### src/rtl/uart_tx_scheduler.sv
// uart_tx_scheduler: round-robin arbiter sharing one UART TX among four byte requesters.
// Ports: req/lock/req_data from clients, ack/grant back; tx_start/tx_data/tx_busy to the TX; err on busy timeout.
module uart_tx_scheduler #(
  parameter int MAX_BURST    = 4,
  parameter int BUSY_TIMEOUT = 15
) (
  input  logic        sys_clk,
  input  logic        rst_n,
  input  logic [3:0]  req,
  input  logic [3:0]  lock,
  input  logic [31:0] req_data,
  output logic [3:0]  ack,
  output logic [3:0]  grant,
  output logic        tx_start,
  output logic [7:0]  tx_data,
  input  logic        tx_busy,
  output logic        err
);

  typedef enum logic [1:0] {
    IDLE,
    START,
    WAIT_BUSY,
    WAIT_DONE
  } state_t;

  state_t     state;
  logic [1:0] owner;
  logic [1:0] last_owner;
  logic [3:0] burst_cnt;
  logic [7:0] tcnt;

  logic [1:0] winner;
  logic       found;
  logic [1:0] cand;
  logic [7:0] tcnt_nxt;
  logic       more;

  // Scan last_owner+1, +2, +3, +4 (mod 4); first requester wins.
  always_comb begin
    winner = last_owner;
    found  = 1'b0;
    cand   = last_owner;
    for (int k = 1; k <= 4; k++) begin
      cand = last_owner + 2'(k);
      if (!found && req[cand]) begin
        winner = cand;
        found  = 1'b1;
      end
    end
  end

  assign tcnt_nxt = (tcnt == 8'hFF) ? tcnt : tcnt + 8'd1;

  // Owner keeps the grant only while it asks, holds lock and has budget left.
  assign more = req[owner] & lock[owner]
              & (burst_cnt < 4'(MAX_BURST));

  always_ff @(posedge sys_clk) begin
    if (!rst_n) begin
      state      <= IDLE;
      owner      <= 2'd0;
      last_owner <= 2'd3;
      burst_cnt  <= 4'd0;
      tcnt       <= 8'd0;
      grant      <= 4'd0;
      ack        <= 4'd0;
      tx_start   <= 1'b0;
      tx_data    <= 8'h00;
      err        <= 1'b0;
    end else begin
      ack      <= 4'd0;
      tx_start <= 1'b0;
      err      <= 1'b0;
      unique case (state)
        IDLE: begin
          if (found) begin
            owner     <= winner;
            grant     <= 4'b0001 << winner;
            ack       <= 4'b0001 << winner;
            tx_data   <= req_data[{winner, 3'b000} +: 8];
            tx_start  <= 1'b1;
            burst_cnt <= 4'd1;
            state     <= START;
          end
        end
        START: begin
          tcnt  <= 8'd0;
          state <= WAIT_BUSY;
        end
        WAIT_BUSY: begin
          if (tx_busy) begin
            state <= WAIT_DONE;
          end else begin
            tcnt <= tcnt_nxt;
            if (tcnt_nxt == 8'(BUSY_TIMEOUT)) begin
              err        <= 1'b1;
              grant      <= 4'd0;
              last_owner <= owner;
              burst_cnt  <= 4'd0;
              state      <= IDLE;
            end
          end
        end
        WAIT_DONE: begin
          if (!tx_busy) begin
            if (more) begin
              tx_data   <= req_data[{owner, 3'b000} +: 8];
              tx_start  <= 1'b1;
              ack       <= grant;
              burst_cnt <= burst_cnt + 4'd1;
              state     <= START;
            end else begin
              grant      <= 4'd0;
              last_owner <= owner;
              burst_cnt  <= 4'd0;
              state      <= IDLE;
            end
          end
        end
        default: state <= IDLE;
      endcase
    end
  end

endmodule

### config.mk
export PLATFORM = asap7
export DESIGN_NAME = uart_tx_scheduler
export DESIGN_NICKNAME = d
export VERILOG_FILES = /design/src/rtl/uart_tx_scheduler.sv
export SDC_FILE = /design/constraint.sdc
export NUM_CORES = 1
export LEC_CHECK = 0
export BUFFER_PORTS_ARGS = -buffer_cell BUFx2_ASAP7_75t_R
export CORE_MARGIN = 1
export CORE_UTILIZATION = 26
export CORNER = BC
export CTS_BUF_LIST = BUFx8_ASAP7_75t_R
export DETAILED_ROUTE_END_ITERATION = 8
export GPL_ROUTABILITY_DRIVEN = 0
export PLACE_DENSITY = 0.58
export RECOVER_POWER = 50
export REMOVE_ABC_BUFFERS = 1
export SYNTH_ARGS = -nofsm -noshare
export SYNTH_HDL_FRONTEND = slang
export SYNTH_SLANG_ARGS = --single-unit
### constraint.sdc
# times in ps, capacitances in fF
create_clock -name sys_clk -period 470 [get_ports sys_clk]
set_input_delay 94 -clock sys_clk [delete_from_list [all_inputs] [get_ports sys_clk]]
set_output_delay 94 -clock sys_clk [all_outputs]
set_load 2 [all_outputs]
==> impl_metrics.toml, run 1 <==
[die]
num_rows = 44
ios = 61
start_util_pct = 26.4
fp.dieH_um = 14.0
core_area_um2 = 142
die-area_um2 = 196
die_w_um = 14.0

[route]
dr.pass1.iters = 4
drtIter0Drc = 91
vias = 3239
wire_per_inst_um = 1.96
ant_nets = 0
routed_wl_um = 935
post_drt_via_cell_ratio = 6.80
drc = 0

[worst_setup_path]
crit_slowest_cell = "DFFHQNx1"
r2r_cells = 6
path_common_cell = "AO32x1"
crit_type = "reg -> reg"
crit_chain = "INVx1, AO32x1, AO221x2, AND3x2, AO32x1, AO21x2"
critical_path.startpoint_type = "register"
crit_fanout = 21
crit-reg2reg-launch = "owner[0]"
crit-reg2reg-capture = "tx_data[3]"
endpoint_kind = "register"
crit_required_ps = 499
slowest_delay_ps = 76
arrival_ps = 326
r2r_slack_ps = 174

[timing]
hold_violations = 0
min_period_over_period_pct = 63.1
fin_hold_ws_ps = 43.5
clock_skew_ps = 1.65
max_freq_mhz = 3370
setup_violations = 0
slew_violations = 0
finalWorstSetupSlack_ps = 174
tightestPinTransition_ps = 163
min_period_ps = 296
setup_tns_ps = 0
rsz0062_at_grt = "no"
relSlewSlack_pct = 48.9

[min_path]
whs_path_depth = 2
min_from = "grant[3]"
hold_path.class = "reg -> reg"
min_to = "ack[3]"

[place]
dpl_worst_slack_ps = 167
io_buffers = 60
placed_cell_area_um2 = 42.8
dpl.hpwl_um = 699

[pwr]
total_power_w = 0.000456
pwr-share-clk_pct = 22.4
p_sw_w = 0.000156
leakagePower_nw = 28.3
ir_drop_mv = 2.11
switching_share_pct = 34.2
pwr-share-seq_pct = 34.5
powerDensity_nw_per_um2 = 10400
p_int_w = 0.000300
pwr-share-comb_pct = 43.1

[grt]
grt_pass1_wl_um = 1420
track_usage_pct = 5.69
gr-total-overflow = 0
grt_max_degree = 37
first_global_vias = 2998

[clock_network]
clockRootBuffer = "BUFx8"
cts_buffers = 5
holdBufCountCts = 0
htreeDepth = 2
cts.clk_slew.worst_paths_ps = 11
clk_path_buf_depth = 2
cts_resized = 0
cts_setup_buffers = 0
clkSinkCount = 35
clock_latency_ps = 36
cts_tree = "built"

[synthesis]
synth_seq_cells = 35
synth-seq-area-share_pct = 27.2
synth_cell_types = 33
synth_cells = 337
mappedNetlistArea_um2 = 37.5
yosysWarnings = 1
post_synth.cell_area_avg_um2 = 0.111

[run_status]
status = "finished, final reports clean"

[layout]
antenna_cells = 0
design_area_um2 = 44.0
nets = 430
final_layout_size_suffix_gt1_share_pct = 41.2
area_growth_pct = 17.5

[job]
cap_violations = 0
==> logic make-up after synthesis <==
kind of cell / Yosys count / synth area share [%]
compound gates: 103 / 29.5
buf+inv: 61 / 9.34
flops: 35 / 27.2
simple gates: 138 / 34.0
==> routing by layer <==
metal	track usage (%)	wire [um]	share of wire, %	up-vias
M7	0	0	0	-
M6	0	0	0	0
M5	1.87	40	4.3	0
M4	1.75	73	7.8	40
M3	11.7	452	48	184
M2	12.3	369	39	1723
M1	-	-	-	1292
==> final cells by class <==
type                            instances  area, um2
Clock buffer                            6       1.05
Clock inverter                          2      0.131
Fill cell                             687       97.8
Inverter                               44       1.92
Multi-Input combinational cell        241       23.8
Sequential cell                        35       10.2
Tap cell                               88       2.57
Timing Repair Buffer                   60       4.37
==> placed cells by master, fill, tap and decap left out, types with 2 or more instances in the layout <==
master,synthesis,final
BUFx2,10,60
INVx1,44,44
AO21x1,37,37
AND2x2,35,35
OR3x1,35,35
DFFHQNx1,35,35
AND3x1,21,21
AO32x1,15,15
NAND2x1,14,14
OA21x2,14,14
OA211x2,12,12
OR2x2,9,9
AO21x2,8,8
BUFx8,0,6
OAI21x1,5,5
NOR2x1,5,5
AND4x1,5,5
AND2x4,4,4
AND5x1,4,4
AO22x2,2,2
AO221x2,2,2
NAND2x2,2,2
AOI21x1,2,2
AO22x1,2,2
==> sequential cells by signal, indices dropped and copies added, names as in the netlist <==
| signal | cells |
|---|---|
| last_owner | 2 |
| burst_cnt | 3 |
| err | 1 |
| owner | 2 |
| state | 2 |
| grant | 4 |
| tx_data | 8 |
| ack | 4 |
| tx_start | 1 |
| tcnt | 8 |
==> critical path, delay by kind of cell (launching register included) <==
kind	cells	cell delay (ps)
AND/OR/NAND/NOR	1	27
flip-flops	1	76
AO/OA/AOI/OAI	4	108
buffers and inverters	1	70
==> through the flow <==
stage / utilization (%) / std cells
3_3_place_gp: 30.2 / 468
6_report: 31.0 / 476
4_1_cts: 31.0 / 476
5_1_grt: 31.0 / 476
3_5_place_dp: 30.2 / 468
2_1_floorplan: - / 320
==> cell usage after synthesis, drive strengths merged <==
cell type,number,area [um2]
AO21,45,4.05
AOI22,1,0.146
INV,44,1.92
OR4,1,0.102
NOR2,6,0.583
DFFHQN,35,10.2
OAI21,5,0.583
AND5,4,0.467
AND2,39,3.65
NAND2,16,1.52
AND4,5,0.510
AO211,1,0.233
BUF,17,1.57
AO32,16,1.88
AOI221,1,0.204
AND3,22,1.94
AO221,2,0.321
OA211,12,1.40
OR5,1,0.117
AO22,4,0.554
OR2,9,0.787
OA21,14,1.43
AOI21,2,0.233
OR3,35,3.06
==> worst max-delay path by stage <==
stage               startpoint          to  cells after the start
global route          owner[0]  tx_data[3]                      6
global placement        req[1]  tx_data[5]                      7
finish                owner[0]  tx_data[3]                      6
detailed placement      req[1]  tx_data[5]                      7
CTS                   owner[0]  tx_data[2]                      6
floorplan             owner[0]  tx_data[0]                      6
==> power groups by stage <==
stage                     combinational [W]  sequential [W]  clock (W)
after CTS                          0.000197        0.000157   0.000104
after floorplan                    0.000155        0.000158          0
after global routing               0.000205        0.000158   0.000108
after detailed placement           0.000196        0.000161          0
final                              0.000197        0.000157   0.000102
after global placement             0.000195        0.000161          0
Note: power is estimated with default switching activity, not from simulation.
==> run 2, diff against run 1 <==
--- a/config.mk
+++ b/config.mk
@@ -5,6 +5,7 @@
 export SDC_FILE = /design/constraint.sdc
 export NUM_CORES = 1
 export LEC_CHECK = 0
+export ABC_AREA = 1
 export BUFFER_PORTS_ARGS = -buffer_cell BUFx2_ASAP7_75t_R
 export CORE_MARGIN = 1
 export CORE_UTILIZATION = 26
@@ -12,7 +13,7 @@
 export CTS_BUF_LIST = BUFx8_ASAP7_75t_R
 export DETAILED_ROUTE_END_ITERATION = 8
 export GPL_ROUTABILITY_DRIVEN = 0
-export PLACE_DENSITY = 0.58
+export PLACE_DENSITY = 0.57
 export RECOVER_POWER = 50
 export REMOVE_ABC_BUFFERS = 1
 export SYNTH_ARGS = -nofsm -noshare
==> constraint.sdc (replaced) <==
# times in ps, capacitances in fF
create_clock -name sys_clk -period 275 [get_ports sys_clk]
set_input_delay 55 -clock sys_clk [delete_from_list [all_inputs] [get_ports sys_clk]]
set_output_delay 55 -clock sys_clk [all_outputs]
set_load 2 [all_outputs]
==> impl_metrics.toml, run 2 <==
[worst_setup_path]
crit_chain = "BUFx6f, XOR2x2, NAND2x1, OAI21x1, OAI21x1, BUFx6f, NAND3x1, AOI21x1, OAI21x1, AOI21x1"
crit_slowest_cell = "DFFHQNx1"
slowest_delay_ps = 39
path_common_cell = "OAI21x1"
endpoint_kind = "register"
arrival_ps = 284
critical_path.startpoint_type = "register"
crit_required_ps = 303
crit_type = "reg -> reg"
crit_fanout = 13

[layout]
stdcell_count = 560
final_layout_size_suffix_gt1_share_pct = 37.9
largestRegisters = "tcnt: 8 flops, tx_data: 8 flops"
final_common_cell = "BUFx2"
layout_common_cells = "BUFx2 (60), INVx1 (46), OA21x2 (45)"
multi_input_area_um2 = 32.1
antenna_cells = 0
nets = 504
fillers = 841
seqCellArea_um2 = 10.2
design_area_um2 = 54.7
area_growth_pct = 16.1

[route]
drc = 0
routed_wl_um = 1080
post_drt_via_cell_ratio = 6.44
vias = 3609
drtIter0Drc = 49
ant_nets = 0
wire_per_inst_um = 1.93
dr.pass1.iters = 3

[timing]
relSlewSlack_pct = 69.8
setup_tns_ps = 0
max_freq_mhz = 3900
hold_violations = 0
min_period_over_period_pct = 93.2
finalWorstSetupSlack_ps = 18.6
tightestPinTransition_ps = 96.7
slew_violations = 0
clock_skew_ps = 1.95
min_period_ps = 256
setup_violations = 0
rsz0062_at_grt = "no"

[synthesis]
synth_top_area_share_pct = 21.7
synth_area_leaders = "DFFHQNx1 (22%), AOI21x1 (11%), OA21x2 (9.8%)"
synth_cells = 394
synth_cell_types = 34
synth-seq-area-share_pct = 21.7
synth_ff_type = "DFFHQNx1"
yosys.area.top_type = "DFFHQNx1"
synth_seq_cells = 35
synth_common_cells = "OA21x2 (45), AOI21x1 (44), INVx1 (44), DFFHQNx1 (35), OAI21x1 (33)"
asyncSetResetFlopFracSynth_pct = 0
mappedNetlistArea_um2 = 47.1
yosys.cell_count.top_type = "OA21x2"
yosysWarnings = 1
post_synth.cell_area_avg_um2 = 0.120

[clock_network]
cts.clk_slew.worst_paths_ps = 13
cts_tree = "built"
cts_setup_buffers = 0
clk_path_buf_depth = 2
htreeDepth = 2
clockRootBuffer = "BUFx8"
clkSinkCount = 35
clock_latency_ps = 37
holdBufCountCts = 0
cts_buffers = 5
cts_resized = 0

[die]
start_util_pct = 26.6
ios = 61
die_w_um = 15.5
num_rows = 49
die-area_um2 = 239
fp.dieH_um = 15.5
core_area_um2 = 177

[pwr]
total_power_w = 0.00157
leakagePower_nw = 33.8
ir_drop_mv = 6.89
powerDensity_nw_per_um2 = 28600

[place]
io_buffers = 60
placed_cell_area_um2 = 53.7
dp.cells = 552
dpl_worst_slack_ps = 17.4
dpl.hpwl_um = 830

[run_status]
status = "finished, final reports clean"

[grt]
first_global_vias = 3384
track_usage_pct = 5.58
grt_pass1_wl_um = 1720
gr-total-overflow = 0
grt_max_degree = 18

[job]
cap_violations = 0

[min_path]
hold_path.class = "in -> reg"
-- run 2: cell count changes after synthesis, sizes merged, moves of 22 or more --
cell / delta
NAND3: +22
AOI21: +42
NOR2: +32
OA21: +31
NAND2: +25
OR3: -32
AND2: -25
OAI21: +28
-- run 2: kinds of logic after synthesis --
| group | share of synthesized area (%) |
|---|---|
| xor gates and xnor gates | 0.681 |
| AOI/OAI and AO/OA | 35.5 |
| and+or+nand+nor | 32.0 |
| DFF | 21.7 |
| buffers and inverters | 10.2 |
-- run 2: worst max-delay path, delay by kind of cell, from the launching register on --
kind	cells	cell delay (ps)
AOI/OAI and AO/OA	5	85
xor gates and xnor gates	1	36
and+or+nand+nor	2	27
DFF	1	39
buffers and inverters	2	49
-- run 2: routing by layer --
layer | up-vias | part of all wire (%) | wire length, um | global-route usage [%]
M1 | 1449 | - | - | -
M2 | 1950 | 42 | 449 | 12.8
M3 | 161 | 48 | 513 | 11.0
M4 | 49 | 5.8 | 63 | 1.26
M5 | 0 | 4.9 | 53 | 2.03
M6 | 0 | 0 | 0 | 0
M7 | - | 0 | 0 | 0
-- run 2: layout make-up --
| type | count | share of cell area [%] |
|---|---|---|
| Clock inverter | 3 | 0.347 |
| Sequential cell | 35 | 18.7 |
| Multi-Input combinational cell | 291 | 58.7 |
| Inverter | 53 | 4.64 |
| Tap cell | 98 | 5.23 |
| Timing Repair Buffer | 75 | 10.8 |
| Clock buffer | 5 | 1.60 |
-- run 2: stage by stage --
step	util [%]	hold WS, ps
after floorplan	-	43.2
after global placement	30.3	45.0
after detailed placement	30.3	45.4
after CTS	30.9	41.2
after global routing	30.9	41.1
final	30.9	41.0
-- run 2: worst paths after layout --
check | start | end | slack (ps) | cells after the start
max | last_owner[0] | tx_data[2] | 19 | 10
min | rst_n | last_owner[1] | 41 | 2
max reg2reg | last_owner[0] | tx_data[2] | 19 | 10
min reg2reg | tx_data[6] | tx_data[6] | 46 | 2
-- run 2: report_power, final --
part | switching, W | internal (W) | leakage, nW | total (W)
clock | 0.0000756 | 0.0000869 | 0.875 | 0.000162
sequential | 0.0000493 | 0.000286 | 5.63 | 0.000335
combinational | 0.000642 | 0.000426 | 27.3 | 0.00107
